[src/rtl/pacman_pkg.sv]
// Shared Pac-Man definitions: tile coordinate widths, game state encoding,
// and a tile comparison helper used by the collision logic.
package pacman_pkg;

    localparam int X_W = 6;
    localparam int Y_W = 5;

    typedef enum logic [2:0] {
        INIT     = 3'd0,
        PLAY     = 3'd1,
        RESUME   = 3'd2,
        LEVEL_UP = 3'd3,
        OVER     = 3'd4,
        WIN      = 3'd5
    } game_state_t;

    // Two sprites collide when they occupy the same tile.
    function automatic logic tile_match(
        input logic [X_W-1:0] ax,
        input logic [Y_W-1:0] ay,
        input logic [X_W-1:0] bx,
        input logic [Y_W-1:0] by
    );
        return (ax == bx) && (ay == by);
    endfunction

endpackage

[src/rtl/freeze_timer.sv]
// Freeze countdown for the RESUME and LEVEL_UP pauses. Loading N-1 makes
// done rise after N clocks, so the caller stays frozen for exactly N cycles.
module freeze_timer #(
    parameter int WIDTH = 28
) (
    input  logic             clk,
    input  logic             rst,
    input  logic             load,
    input  logic [WIDTH-1:0] load_val,
    output logic             done
);

    logic [WIDTH-1:0] count_r;

    // Load on request, otherwise count down and rest at zero.
    always_ff @(posedge clk or posedge rst) begin
        if (rst) begin
            count_r <= {WIDTH{1'b0}};
        end else if (load) begin
            count_r <= load_val;
        end else if (count_r != {WIDTH{1'b0}}) begin
            count_r <= count_r - {{(WIDTH-1){1'b0}}, 1'b1};
        end else begin
            count_r <= count_r;
        end
    end

    assign done = (count_r == {WIDTH{1'b0}});

endmodule

[src/rtl/game_flow_ctrl.sv]
// Game flow controller: start/death/level/win sequencing, lives and dot
// bookkeeping, ghost collision detection and sprite/map control strobes.
module game_flow_ctrl
    import pacman_pkg::*;
#(
    parameter int NUM_GHOSTS    = 4,
    parameter int LIVES_INIT    = 3,
    parameter int RESUME_CYCLES = 250000000,
    parameter int LEVEL_CYCLES  = 100000000,
    parameter int DOT_TARGET    = 309,
    parameter int MAX_LEVEL     = 4
) (
    input  logic                             CLOCK_50,
    input  logic                             reset,
    input  logic                             start,
    input  logic [X_W-1:0]                   pacman_x,
    input  logic [Y_W-1:0]                   pacman_y,
    input  logic [NUM_GHOSTS-1:0][X_W-1:0]   ghost_x,
    input  logic [NUM_GHOSTS-1:0][Y_W-1:0]   ghost_y,
    input  logic                             power_active,
    input  logic                             dot_eaten,
    output game_state_t                      state,
    output logic [2:0]                       lives,
    output logic [2:0]                       level,
    output logic [9:0]                       dot_count,
    output logic                             sprite_reset,
    output logic                             map_reload,
    output logic                             ghost_enable,
    output logic                             life_lost,
    output logic [NUM_GHOSTS-1:0]            ghost_eaten
);

    localparam int MAX_FREEZE = (RESUME_CYCLES > LEVEL_CYCLES) ? RESUME_CYCLES : LEVEL_CYCLES;
    localparam int TIMER_W    = $clog2(MAX_FREEZE + 1);
    localparam logic [TIMER_W-1:0] RESUME_LOAD = TIMER_W'(RESUME_CYCLES - 1);
    localparam logic [TIMER_W-1:0] LEVEL_LOAD  = TIMER_W'(LEVEL_CYCLES - 1);
    localparam logic [9:0]         DOT_TGT     = 10'(DOT_TARGET);
    localparam logic [2:0]         LIVES_LD    = 3'(LIVES_INIT);
    localparam logic [2:0]         LEVEL_LAST  = 3'(MAX_LEVEL);

    game_state_t           state_r, state_nxt_s;
    logic [2:0]            lives_r, lives_nxt_s;
    logic [2:0]            level_r, level_nxt_s;
    logic [9:0]            dot_r, dot_nxt_s;
    logic                  life_lost_r, life_lost_nxt_s;
    logic [NUM_GHOSTS-1:0] ghost_eaten_r, ghost_eaten_nxt_s;
    logic                  sprite_reset_r, map_reload_r, ghost_enable_r;
    logic                  start_r;
    logic [NUM_GHOSTS-1:0] hit_s, hit_r;
    logic                  start_rise_s, lethal_s;
    logic                  timer_load_s, timer_done_s;
    logic [TIMER_W-1:0]    timer_val_s;

    // Per-ghost tile collision with pacman.
    always_comb begin
        hit_s = {NUM_GHOSTS{1'b0}};
        for (int i = 0; i < NUM_GHOSTS; i++) begin
            hit_s[i] = tile_match(ghost_x[i], ghost_y[i], pacman_x, pacman_y);
        end
    end

    assign start_rise_s = start & ~start_r;
    assign lethal_s     = (|hit_s) & ~power_active;

    freeze_timer #(
        .WIDTH (TIMER_W)
    ) u_freeze_timer (
        .clk      (CLOCK_50),
        .rst      (reset),
        .load     (timer_load_s),
        .load_val (timer_val_s),
        .done     (timer_done_s)
    );

    // Next-state, bookkeeping and pulse decisions.
    always_comb begin
        state_nxt_s       = state_r;
        lives_nxt_s       = lives_r;
        level_nxt_s       = level_r;
        dot_nxt_s         = dot_r;
        life_lost_nxt_s   = 1'b0;
        ghost_eaten_nxt_s = {NUM_GHOSTS{1'b0}};
        timer_load_s      = 1'b0;
        timer_val_s       = {TIMER_W{1'b0}};
        case (state_r)
            INIT: begin
                if (start) begin
                    state_nxt_s = PLAY;
                    lives_nxt_s = LIVES_LD;
                    level_nxt_s = 3'd1;
                    dot_nxt_s   = 10'd0;
                end else begin
                    state_nxt_s = INIT;
                end
            end
            PLAY: begin
                if (power_active) begin
                    ghost_eaten_nxt_s = hit_s & ~hit_r;
                end else begin
                    ghost_eaten_nxt_s = {NUM_GHOSTS{1'b0}};
                end
                // A death outranks level completion; that dot is dropped.
                if (lethal_s) begin
                    life_lost_nxt_s = 1'b1;
                    lives_nxt_s     = lives_r - 3'd1;
                    if (lives_r > 3'd1) begin
                        state_nxt_s  = RESUME;
                        timer_load_s = 1'b1;
                        timer_val_s  = RESUME_LOAD;
                    end else begin
                        state_nxt_s = OVER;
                    end
                end else if (dot_eaten) begin
                    if ((dot_r + 10'd1) >= DOT_TGT) begin
                        dot_nxt_s = DOT_TGT;
                        if (level_r < LEVEL_LAST) begin
                            state_nxt_s  = LEVEL_UP;
                            timer_load_s = 1'b1;
                            timer_val_s  = LEVEL_LOAD;
                        end else begin
                            state_nxt_s = WIN;
                        end
                    end else begin
                        dot_nxt_s = dot_r + 10'd1;
                    end
                end else begin
                    state_nxt_s = PLAY;
                end
            end
            RESUME: begin
                if (timer_done_s) begin
                    state_nxt_s = PLAY;
                end else begin
                    state_nxt_s = RESUME;
                end
            end
            LEVEL_UP: begin
                if (timer_done_s) begin
                    state_nxt_s = PLAY;
                    level_nxt_s = level_r + 3'd1;
                    dot_nxt_s   = 10'd0;
                end else begin
                    state_nxt_s = LEVEL_UP;
                end
            end
            OVER, WIN: begin
                if (start_rise_s) begin
                    state_nxt_s = INIT;
                end else begin
                    state_nxt_s = state_r;
                end
            end
            default: begin
                state_nxt_s = INIT;
            end
        endcase
    end

    // State, counters, pulses and the strobes decoded from the next state.
    always_ff @(posedge CLOCK_50 or posedge reset) begin
        if (reset) begin
            state_r        <= INIT;
            lives_r        <= LIVES_LD;
            level_r        <= 3'd1;
            dot_r          <= 10'd0;
            life_lost_r    <= 1'b0;
            ghost_eaten_r  <= {NUM_GHOSTS{1'b0}};
            sprite_reset_r <= 1'b1;
            map_reload_r   <= 1'b1;
            ghost_enable_r <= 1'b0;
            start_r        <= 1'b0;
            hit_r          <= {NUM_GHOSTS{1'b0}};
        end else begin
            state_r        <= state_nxt_s;
            lives_r        <= lives_nxt_s;
            level_r        <= level_nxt_s;
            dot_r          <= dot_nxt_s;
            life_lost_r    <= life_lost_nxt_s;
            ghost_eaten_r  <= ghost_eaten_nxt_s;
            sprite_reset_r <= (state_nxt_s == INIT) || (state_nxt_s == RESUME) ||
                              (state_nxt_s == LEVEL_UP);
            map_reload_r   <= (state_nxt_s == INIT) || (state_nxt_s == LEVEL_UP);
            ghost_enable_r <= (state_nxt_s == PLAY);
            start_r        <= start;
            hit_r          <= hit_s;
        end
    end

    assign state        = state_r;
    assign lives        = lives_r;
    assign level        = level_r;
    assign dot_count    = dot_r;
    assign life_lost    = life_lost_r;
    assign ghost_eaten  = ghost_eaten_r;
    assign sprite_reset = sprite_reset_r;
    assign map_reload   = map_reload_r;
    assign ghost_enable = ghost_enable_r;

endmodule

[config.mk]
export PLATFORM = asap7
export DESIGN_NAME = game_flow_ctrl
export DESIGN_NICKNAME = d
export VERILOG_FILES = /design/src/rtl/pacman_pkg.sv /design/src/rtl/freeze_timer.sv /design/src/rtl/game_flow_ctrl.sv
export SDC_FILE = /design/constraint.sdc
export NUM_CORES = 1
export LEC_CHECK = 0
export BUFFER_PORTS_ARGS = -buffer_cell BUFx2_ASAP7_75t_R
export CAP_MARGIN = 20
export CORE_UTILIZATION = 40
export CORNER = BC
export DETAILED_ROUTE_END_ITERATION = 10
export PLACE_DENSITY = 0.74
export SLEW_MARGIN = 20
export SYNTH_ARGS = -nofsm -noshare
export SYNTH_HDL_FRONTEND = slang
export SYNTH_HIERARCHICAL = 1
export SYNTH_MINIMUM_KEEP_SIZE = 0
export SYNTH_SLANG_ARGS = --single-unit
export TNS_END_PERCENT = 10
[constraint.sdc]
# times in ps, capacitances in fF
create_clock -name CLOCK_50 -period 360 [get_ports CLOCK_50]
set_clock_uncertainty 15 [all_clocks]
set_input_delay 18 -clock CLOCK_50 [delete_from_list [all_inputs] [get_ports CLOCK_50]]
set_output_delay 18 -clock CLOCK_50 [all_outputs]
set_load 2 [all_outputs]
=== Word-level counts from Yosys, hierarchy flattened ===
Cells that the tools add are included.

* Flip-flop bits (word level): 60
* Input port bits: 60
* Output and inout port bits: 27

* Add/subtract/negate cells: 4
* Magnitude comparators: 3
* Eq/ne operators: 21
* Mux-type cells: 40
* Bitwise gates (word level): 6
* Reduce and logical (&&, ||, !) cells: 20

{| class="wikitable"
|+ Operators with widths
! kind !! count
|-
| $mux W28 || 5
|-
| $mux W27 || 3
|-
| $mux W10 || 5
|-
| $mux W3 || 10
|-
| $pmux W10 S3 || 1
|-
| $logic_not A28 Y1 || 1
|-
| $reduce_bool A28 Y1 || 1
|-
| $sub A28 B1 Y28 const B || 1
|-
| $eq A6 B6 Y1 || 4
|-
| $eq A5 B5 Y1 || 4
|-
| $pmux W3 S5 || 1
|-
| $eq A3 B2 Y1 const B || 4
|-
| $pmux W3 S2 || 2
|-
| $add A10 B1 Y10 const B || 1
|-
| $ge A10 B9 Y1 const B || 1
|-
| $ne A2 B2 Y1 const B || 5
|-
| $mux W1 || 9
|-
| $mux W4 || 2
|-
| $eq A3 B1 Y1 const B || 2
|-
| $eq A3 B3 Y1 const B || 2
|-
| $logic_not A3 Y1 || 2
|-
| $reduce_and A3 Y1 || 2
|-
| $reduce_bool A2 Y1 || 3
|-
| $reduce_and A5 Y1 || 1
|-
| other kinds (14) || 22
|}

=== Longest topological paths before layout ===
Gate-level depths: netlist of the first run.

* Depth after elaboration: 9
* Gate-level depth with buffers: 13

=== Modules after synthesis ===
Netlist of the first run, hierarchy kept.

{| class="wikitable"
|+ By module, submodules not included
! module !! times used !! cells each !! area each (µm²)
|-
| game_flow_ctrl || 1 || 230 || 32.820
|-
| freeze_timer || 1 || 147 || 24.801
|}

=== Worst setup path after synthesis of the first run ===
Ideal clock, no wire load.

* Path kind: flip-flop to flip-flop
* Start point: register dot_r[5] (netlist: dot_count[5])
* End point: register u_freeze_timer.count_r[1]
* Setup time: 14.8 ps
* Arrival: 317.0 ps
* Required time: 330.2 ps
* Slack: 13.2 ps
* Cell stages (with the launch flop): 13
* Path buffers: 3
* Clock period less this slack: 346.8 ps
* Cells stage by stage: DFFASRHQNx1 -> INVx1 -> OA211x2 -> OA21x2 -> BUFx2 -> NAND3x1 -> AOI211x1 -> NOR2x1 -> INVx1 -> BUFx2 -> INVx1 -> BUFx2 -> OA21x2

* Longest elaborated chain between the ends: 7
* Elaborated cells between the ends (all ways): 12
* Those cells by class: add/sub: 1; order compare: 1; mux: 9; reduce/logical: 1

{| class="wikitable"
|+ Ends and longest elaborated chain
! what !! RTL line !! source
|-
| from (decl) || game_flow_ctrl.sv:44 || <nowiki>logic [9:0] dot_r, dot_nxt_s;</nowiki>
|-
| from (signal assigned) || game_flow_ctrl.sv:177 || <nowiki>dot_r <= dot_nxt_s;</nowiki>
|-
| $add A10 B1 Y10 * || game_flow_ctrl.sv:114 || <nowiki>if ((dot_r + 10'd1) >= DOT_TGT) begin</nowiki>
|-
| $ge A10 B9 Y1 * || game_flow_ctrl.sv:114 ||
|-
| $mux W1 * || game_flow_ctrl.sv:114 ||
|-
| $mux W1 * || game_flow_ctrl.sv:113 || <nowiki>end else if (dot_eaten) begin</nowiki>
|-
| $mux W1 * || game_flow_ctrl.sv:103 || <nowiki>if (lethal_s) begin</nowiki>
|-
| $mux W1 * || game_flow_ctrl.sv:85 || <nowiki>case (state_r)</nowiki>
|-
| net timer_load_s || game_flow_ctrl.sv:51 || <nowiki>logic timer_load_s, timer_done_s;</nowiki>
|-
| $mux W28 or $reduce_bool A2 Y1 (tied branches) || - ||
|-
| to (signal assigned) || freeze_timer.sv:18 || <nowiki>count_r <= {WIDTH{1'b0}};</nowiki>
|-
| to (signal assigned) || freeze_timer.sv:20 || <nowiki>count_r <= load_val;</nowiki>
|-
| to (signal assigned) || freeze_timer.sv:22 || <nowiki>count_r <= count_r - {{(WIDTH-1){1'b0}}, 1'b1};</nowiki>
|-
| to (decl) || freeze_timer.sv:13 || <nowiki>logic [WIDTH-1:0] count_r;</nowiki>
|}

The timed path passes the listed nets; every way through them passes the cells marked *.
A chain may end at the register's enable or synchronous reset.

=== Final worst setup path of the first run ===
* Start point: register state_r[0] (netlist: state[0])
* End point: register u_freeze_timer.count_r[22]

* Longest elaborated chain between the ends: 3
* Elaborated cells between the ends (all ways): 5
* Those cells by class: eq/ne: 1; mux: 3; reduce/logical: 1

{| class="wikitable"
|+ Ends and longest elaborated chain
! what !! RTL line !! source
|-
| from (decl) || game_flow_ctrl.sv:41 || <nowiki>game_state_t state_r, state_nxt_s;</nowiki>
|-
| from (signal assigned) || game_flow_ctrl.sv:174 || <nowiki>state_r <= state_nxt_s;</nowiki>
|-
| $eq A3 B1 Y1 * || game_flow_ctrl.sv:85 ||
|-
| $mux W1 * || game_flow_ctrl.sv:85 ||
|-
| net timer_load_s || game_flow_ctrl.sv:51 ||
|-
| $mux W28 or $reduce_bool A2 Y1 (tied branches) || - ||
|}

Marks and branches as above.

==> out/results.txt, run 1 <==
hold violation count in the final report: 0
vias in the first global route: 4040
finished layout cell area: 71.8 µm²
WS Path Type: reg2reg
final non-filler cell total: 645
clock sink count: 59
Routed Antenna Nets: 0
leading area contributor after synthesis: DFFASRHQNx1
Critical Path End Type: register
CTS clk-pin slew, worst paths: 15 ps
largest net degree at the start of global routing: 40
headroom to the max-slew limit: 43.2%
worst hold path type: in2async
Synth Flop Type: DFFASRHQNx1
Post-Route Utilization: 50.7%
CP top delay family: simple AND/OR/NAND/NOR gates
# rows: 44
DR iter-0 viols: 70
final wirelength: 1150 µm
Synth Register Bits: 59
Startpoint Class: register
Required @ worst endpoint: 386 ps
cell-by-cell trace of the critical path: INVx1 -> AND3x1 -> OA211x2 -> AND2x2 -> NOR2x1 -> INVx1 -> BUFx3 -> NOR2x2 -> AO22x2
CORE AREA: 142 µm²
first-pass GRT wire length: 1900 µm
total power: 1.02 mW
worst path bufs/invs: 3
Setup Viol. Count Final: 0
Initial Util: 40.6%
Final Hold Slack: 3.23 ps
ant diodes: 0
Peak supply drop: 3150 µV
Seq/Total Area, Yosys: 38.8%
Syn-to-layout area delta: 24.7%
input/output buffers: 85
LEAKAGE: 40.3 nW
chip width: 14.0 µm
Post-Place Cells: 602
status: finished, final reports clean
Vias/cell: 6.41
Root Buffer: BUFx4
vias post-DR: 4136
share of layout cells above drive strength 1: 45.4%
max-slew violations: 0
max frequency: 3.07 GHz
Max clock buf depth: 2
most frequent cells after synthesis: DFFASRHQNx1, XNOR2x2, INVx1
die area: 196 µm²
Die Ht: 14.0 µm
total CTS buffers: 9
pre-CTS setup slack: 41.4 ps
Power per Cell Area: 14100 nW/µm²
RSZ-0062 raised after global routing: false
# DRC: 0
crit path DAT: 352 ps
TNS Setup: 0 ps
CTS tree: built
yosys warns: 33
clock latency on the worst-skew pair: 46 ps
GP Congestion: 0.527
slowest cell delay on critical path: 57 ps
Total GRT Usage: 7.54%
ys async rst share: 100%
CP max stage cell: DFFASRHQNx1
cells after synthesis: 377
DP Area: 68.2 µm²
total congestion overflow: 0
largest cells by area after synthesis: DFFASRHQNx1, XNOR2x2, AND4x1
Avg Cell Area, Syn: 0.153 µm²
cell mode on critical path: INVx1
# H-tree levels: 3
Final Cycle Share: 90.4%
boundary pin count: 87
count of cell types in the netlist: 37
DP Wirelength: 891 µm
WL per Instance: 1.78 µm
final worst slack: 34.7 ps
Fill cells: 687
area of the mapped netlist: 57.6 µm²
NumNets Final: 613
min Tclk post-route: 325 ps
DRT Pass-1 Iters: 3
most numerous cell in the Yosys netlist: DFFASRHQNx1
Yosys top cell area share: 38.8%
CP Max Fanout: 39
max-cap viol count: 0
Slew @ Worst Pin: 182 ps
==> cell usage in the layout, fill, tap and decap left out, types with 2 or more instances in the layout <==
cell type | netlist | layout
AOI21x1 | 5 | 5
AO31x2 | 2 | 2
AND4x1 | 29 | 29
XNOR2x2 | 58 | 58
TIELOx1 | 1 | 5
AND2x2 | 14 | 14
INVx3 | 0 | 3
NAND3x1 | 3 | 3
DFFASRHQNx1 | 59 | 59
INVx1 | 36 | 36
OA21x2 | 14 | 14
BUFx3 | 0 | 3
AOI211x1 | 4 | 4
OR3x1 | 6 | 6
AND3x1 | 25 | 25
XNOR2x1 | 6 | 6
AND4x2 | 2 | 2
BUFx8 | 0 | 2
OA211x2 | 4 | 4
BUFx2 | 9 | 113
OR2x2 | 5 | 5
AO32x1 | 4 | 4
AO21x1 | 19 | 19
AO22x2 | 10 | 10
OAI21x1 | 8 | 8
AND5x1 | 2 | 2
BUFx4 | 0 | 9
NAND2x1 | 8 | 8
AND3x2 | 4 | 4
NOR2x1 | 13 | 13
AO22x1 | 10 | 10
TIEHIx1 | 2 | 59
XOR2x2 | 5 | 5
==> registers in the layout, indices dropped and copies added (netlist names), 3 cells and up <==
signal / cells
u_freeze_timer/count_r: 28
dot_count: 9
ghost_eaten: 4
hit_r: 4
level: 3
lives: 3
state: 3
==> cells by family after synthesis <==
kind of cell / after synthesis / synth area share [%]
compound gates: 83 / 17.5
buf+inv: 48 / 4.63
simple gates: 115 / 19.5
xor+xnor: 69 / 19.4
flops: 59 / 38.8
other cells: 3 / 0.228
==> worst register-to-register path, stage delays in order, from the launching register on <==
cell	delay (ps)
DFFASRHQNx1	57
INVx1	30
AND3x1	40
OA211x2	25
AND2x2	21
NOR2x1	11
INVx1	10
BUFx3	35
NOR2x2	44
AO22x2	33
==> power by group <==
part | internal, mW | total [mW] | switching (mW)
clock | 0.0900 | 0.182 | 0.0918
combinational | 0.276 | 0.495 | 0.219
sequential | 0.268 | 0.339 | 0.0710
total | 0.635 | 1.02 | 0.381
==> worst paths after layout <==
| kind | from | depth (start not counted) | slack, ps | endpoint |
|---|---|---|---|---|
| min reg2reg | hit_r[2] | 1 | 21 | ghost_eaten[2] |
| min in group CLOCK_50 | ghost_x[4] | 5 | 4 | hit_r[0] |
| min | reset | 3 | 3 | ghost_eaten[3] |
| max reg2reg | state[0] | 9 | 35 | u_freeze_timer/count_r[22] |
| max | state[0] | 9 | 35 | u_freeze_timer/count_r[22] |
| max in group asynchronous | reset | 4 | 245 | sprite_reset |
==> final cells by class <==
cell class	instances	area, µm²	area share [%]
clock buffer	11	1.27	1.77
clock inverter	4	0.306	0.426
multi-input combinational	267	32.5	45.2
sequential	59	22.4	31.1
tap	88	2.57	3.57
timing repair buffer	116	8.50	11.8
tie	64	2.80	3.90
inverter	36	1.57	2.19
==> repair_timing <==
action / CTS / global route
endpoints found under the hold margin: 31 / 0
hold buffers: 28 / 0
setup buffers: 0 / 0
resized for setup: 0 / 0
==> routing by layer <==
metal  track usage (%)  vias up  routed length, µm
M6                   0        0                  0
M1                   -     1599                  -
M5                1.70        0                 31
M7                   0        -                  0
M3                15.5      226                590
M4                4.17       36                121
M2                15.5     2275                405
(Power assumes the default switching activity.)
==> run 2, diff against run 1 <==
Settings changed: REMOVE_ABC_BUFFERS from default to 1.
==> run 2 against run 1 <==
  * Worst setup slack improved by 0.22 ps
  * Register-to-register slack about the same
  * Non-clock buffer count is 6 higher
  * Largest power group unchanged
==> out/results.txt, run 2 (synthesized netlist as in run 1, its figures left out) <==
worst path bufs/invs: 3
max frequency: 3.08 GHz
cell mode on critical path: INVx1
most common cell after layout, fill and taps aside: BUFx2
Slew @ Worst Pin: 175 ps
Reg-to-Reg End: u_freeze_timer/count_r[11]
NumNets Final: 619
DP Wirelength: 875 µm
Setup Viol. Count Final: 0
Required @ worst endpoint: 387 ps
Startpoint Class: register
first-pass GRT wire length: 1900 µm
# rows: 44
largest net degree at the start of global routing: 40
worst hold path type: in2reg
DP Area: 68.3 µm²
Peak supply drop: 3270 µV
share of layout cells above drive strength 1: 46.1%
total CTS buffers: 9
finished layout cell area: 72.6 µm²
crit path DAT: 352 ps
Initial Util: 40.6%
WL M2: 383 µm
TNS Setup: 0 ps
Fill cells: 684
total congestion overflow: 0
CTS tree: built
ant diodes: 0
die area: 196 µm²
largest register by flop count: u_freeze_timer/count_r
headroom to the max-slew limit: 45.4%
CTS clk-pin slew, worst paths: 19 ps
clock latency on the worst-skew pair: 48 ps
CP max stage cell: DFFASRHQNx1
vias in the first global route: 4180
vias post-DR: 4153
min-delay src: ghost_y[17]
CP top delay family: simple AND/OR/NAND/NOR gates
Critical Path End Type: register
Root Buffer: BUFx4
RSZ-0062 raised after global routing: false
DR iter-0 viols: 93
WHS Endpoint: hit_r[3]
cell-by-cell trace of the critical path: INVx1 -> AND3x1 -> OA211x2 -> AND2x2 -> NOR2x1 -> INVx1 -> BUFx3 -> NOR2x2 -> AO22x1
Power per Cell Area: 14200 nW/µm²
Vias/cell: 6.37
hold violation count in the final report: 0
input/output buffers: 85
CORE AREA: 142 µm²
Routed Antenna Nets: 0
Syn-to-layout area delta: 26.1%
CP Max Fanout: 39
# DRC: 0
worst r2r src: state[0]
final wirelength: 1130 µm
clock sink count: 59
Max clock buf depth: 2
routed wl M3: 571 µm
LEAKAGE: 40.8 nW
# H-tree levels: 3
most frequent cells in the layout: BUFx2, DFFASRHQNx1, TIEHIx1, XNOR2x2, INVx1
boundary pin count: 87
max-cap viol count: 0
status: finished, final reports clean
Worst Reg-to-Reg Cells: 9
slowest cell delay on critical path: 57 ps
WHS Path Cells: 5
Total GRT Usage: 7.54%
WL per Instance: 1.74 µm
r2r setup slk: 35 ps
GP Congestion: 0.542
Final Hold Slack: 4.89 ps
Die Ht: 14.0 µm
Post-CTS Setup Inserts: 0
min Tclk post-route: 325 ps
routed wl M4: 147 µm
DRT Pass-1 Iters: 4
WS Path Type: reg2reg
max-slew violations: 0
chip width: 14.0 µm
Final Cycle Share: 90.3%
Largest register FFs: 28
run 2: timing repair:
item,in CTS,in global routing
hold buffers,33,0
endpoints found under the hold margin,29,0
resized for setup,0,0
run 2: final cells by class:
| class | count | area, µm² | share of cell area (%) |
|---|---|---|---|
| Clock buffer | 10 | 1.15 | 1.59 |
| Clock inverter | 6 | 0.773 | 1.06 |
| Inverter | 36 | 1.57 | 2.17 |
| Multi-Input combinational cell | 267 | 32.5 | 44.7 |
| Sequential cell | 59 | 22.4 | 30.8 |
| Tap cell | 88 | 2.57 | 3.53 |
| Tie cell | 64 | 2.80 | 3.85 |
| Timing Repair Buffer | 122 | 8.95 | 12.3 |
run 2: power by group:
part	internal (mW)	leakage (nW)	switching, mW
clock network	0.0903	1.35	0.108
logic	0.277	33.1	0.217
registers	0.268	6.31	0.0707
total	0.635	40.8	0.396
run 2: worst register-to-register path, stage by stage, from the launching register on:
cell and delay [ps]:
DFFASRHQNx1 57, INVx1 30, AND3x1 40, OA211x2 25, AND2x2 21, NOR2x1 11, INVx1 10, BUFx3 36
NOR2x2 41, AO22x1 32
run 2: how the worst max path moves through the flow:
stage | end | from | depth (start not counted)
final | u_freeze_timer/count_r[11] | state[0] | 9
after global routing | u_freeze_timer/count_r[11] | state[0] | 9
after CTS | u_freeze_timer/count_r[14] | state[0] | 9
after detailed placement | u_freeze_timer/count_r[11] | state[0] | 9
after global placement | u_freeze_timer/count_r[11] | state[0] | 9
after floorplan | u_freeze_timer/count_r[1] | state[0] | 9
run 2: per-stage QoR:
step | util [%] | total power [mW] | setup WS (ps) | cells
after floorplan | - | 0.745 | -17.7 | 426
after global placement | 48.2 | 0.824 | 49.7 | 603
after detailed placement | 48.2 | 0.830 | 43.6 | 603
after CTS | 51.2 | 1.03 | 39.3 | 652
after global routing | 51.2 | 1.07 | 20.3 | 652
final | 51.2 | 1.03 | 34.9 | 652
run 2: routing by layer:
metal | vias up | part of all wire [%] | track usage, %
M7 | - | 0 | 0
M5 | 0 | 2.6 | 1.99
M1 | 1612 | - | -
M4 | 41 | 13 | 4.61
M6 | 0 | 0 | 0
M3 | 255 | 50 | 15.1
M2 | 2245 | 34 | 15.3
==> run 3, diff against run 2 <==
Clock period 360 ps to 375 ps, I/O delays scaled along.
==> run 3 against run 2 <==
  * Die area did not move
  * Cell count fell by 0.77%
  * Critical path depth did not move
  * Via count rose by 0.51%
  * Combinational power fell by 4%
  * Sequential power fell by 4%
  * Clock power rose by 7%
  * Sequential share of layout area rose by 0.16 points
  * Non-clock buffer count fell by 5
  * First-iteration DRC count fell by 26%
==> out/results.txt, run 3 (synthesized netlist as in run 1, its figures left out) <==
Final Cycle Share: 89.6%
Root Buffer: BUFx4
final worst slack: 39.0 ps
min Tclk post-route: 336 ps
CTS tree: built
clock network fraction of design power: 21.0%
# rows: 44
internal power: 0.643 mW
CP Max Fanout: 39
max frequency: 2.98 GHz
worst r2r src: state[0]
Total GRT Usage: 7.55%
DP Area: 68.2 µm²
Setup Viol. Count Final: 0
GP Congestion: 0.541
vias in the first global route: 4144
cell-by-cell trace of the critical path: INVx1 -> AND3x1 -> OA211x2 -> AND2x2 -> NOR2x1 -> INVx1 -> BUFx3 -> NOR2x2 -> AO22x2
Slew @ Worst Pin: 181 ps
worst path bufs/invs: 3
CTS clk-pin slew, worst paths: 16 ps
vias post-DR: 4174
Critical Path End Type: register
clock latency on the worst-skew pair: 47 ps
final wirelength: 1140 µm
combinational share of power: 47.0%
CORE AREA: 142 µm²
Startpoint Class: register
chip width: 14.0 µm
Routed Antenna Nets: 0
final non-filler cell total: 647
DP Wirelength: 874 µm
largest net degree at the start of global routing: 40
die area: 196 µm²
status: finished, final reports clean
NumNets Final: 614
RSZ-0062 raised after global routing: false
Post-CTS Setup Inserts: 0
Worst Reg-to-Reg Cells: 9
Switching Share: 36.5%
Post-Route Utilization: 51.0%
NetSw: 0.369 mW
hold violation count in the final report: 0
ant diodes: 0
most common cell after layout, fill and taps aside: BUFx2
share of layout cells above drive strength 1: 45.6%
WS Path Type: reg2reg
pre-CTS setup slack: 56.6 ps
max-cap viol count: 0
Power per Cell Area: 14000 nW/µm²
Post-Place Cells: 602
Required @ worst endpoint: 402 ps
CP top delay family: simple AND/OR/NAND/NOR gates
multi-input logic area: 32.5 µm²
# H-tree levels: 3
Final Hold Slack: 2.83 ps
clock sink count: 59
LEAKAGE: 40.7 nW
first-pass GRT wire length: 1900 µm
Largest register FFs: 28
WHS Endpoint: hit_r[0]
CP max stage cell: DFFASRHQNx1
r2r setup slk: 39 ps
Max clock buf depth: 2
Fill cells: 697
max-slew violations: 0
Initial Util: 40.6%
Reg-to-Reg End: u_freeze_timer/count_r[23]
min-delay src: ghost_x[4]
Syn-to-layout area delta: 25.4%
register share of total power: 32.1%
total power: 1.01 mW
total congestion overflow: 0
# DRC: 0
Register Area: 22.4 µm²
worst hold path type: in2reg
WHS Path Cells: 5
headroom to the max-slew limit: 43.4%
Peak supply drop: 3620 µV
WL per Instance: 1.76 µm
Vias/cell: 6.45
crit path DAT: 363 ps
DRT Pass-1 Iters: 3
largest register by flop count: u_freeze_timer/count_r
input/output buffers: 85
slowest cell delay on critical path: 56 ps
Die Ht: 14.0 µm
finished layout cell area: 72.3 µm²
boundary pin count: 87
most frequent cells in the layout: BUFx2, DFFASRHQNx1, TIEHIx1, XNOR2x2, INVx1
TNS Setup: 0 ps
total CTS buffers: 9
DR iter-0 viols: 69
cell mode on critical path: INVx1
==> run 3: changes by cell type in the layout (fill, tap and decap cells not counted) <==
cell / change
INVx4: +2
INVx3: -2
BUFx3: -1
CKINVDCx5p33: -1
BUFx12: +2
INVx5: -3
BUFx2: -2
==> run 3: area by class of cell <==
type,count,area share [%]
Clock buffer,14,2.44
Timing Repair Buffer,117,11.9
Multi-Input combinational cell,267,44.9
Clock inverter,2,0.242
Tie cell,64,3.87
Sequential cell,59,30.9
Tap cell,88,3.55
Inverter,36,2.18
==> run 3: what timing repair did <==
item | CTS | global route
hold buffers | 29 | 0
hold endpoints to repair | 26 | 0
resized for setup | 0 | 0
==> run 3: layer usage <==
layer	track usage, %	up-vias	wire (µm)
M2	15.3	2285	400
M3	15.0	243	570
M7	0	-	0
M1	-	1602	-
M5	2.16	0	37
M6	0	0	0
M4	4.61	44	130
==> run 3: worst max path at each step <==
stage             start                    endpoint  slack (ps)  cells after the start
2_1_floorplan  state[0]   u_freeze_timer/count_r[1]          -3                      9
3_3_place_gp   state[0]  u_freeze_timer/count_r[11]          64                      9
3_5_place_dp   state[0]  u_freeze_timer/count_r[15]          57                      9
4_1_cts        state[0]  u_freeze_timer/count_r[22]          54                      9
5_1_grt        state[0]  u_freeze_timer/count_r[15]          29                      9
6_report       state[0]  u_freeze_timer/count_r[23]          39                      9
==> run 3: power groups by stage <==
stage               clock (mW)  combinational, mW  sequential, mW
global placement             0              0.463           0.328
CTS                      0.215              0.475           0.325
detailed placement           0              0.468           0.329
finish                   0.212              0.475           0.325
floorplan                    0              0.395           0.321
global route             0.223              0.495           0.329
==> run 3: tightest hold or removal path: stages <==
cell and delay [ps]:
BUFx2 12, XNOR2x1 7, AND4x1 12, AND3x2 14, BUFx2 13
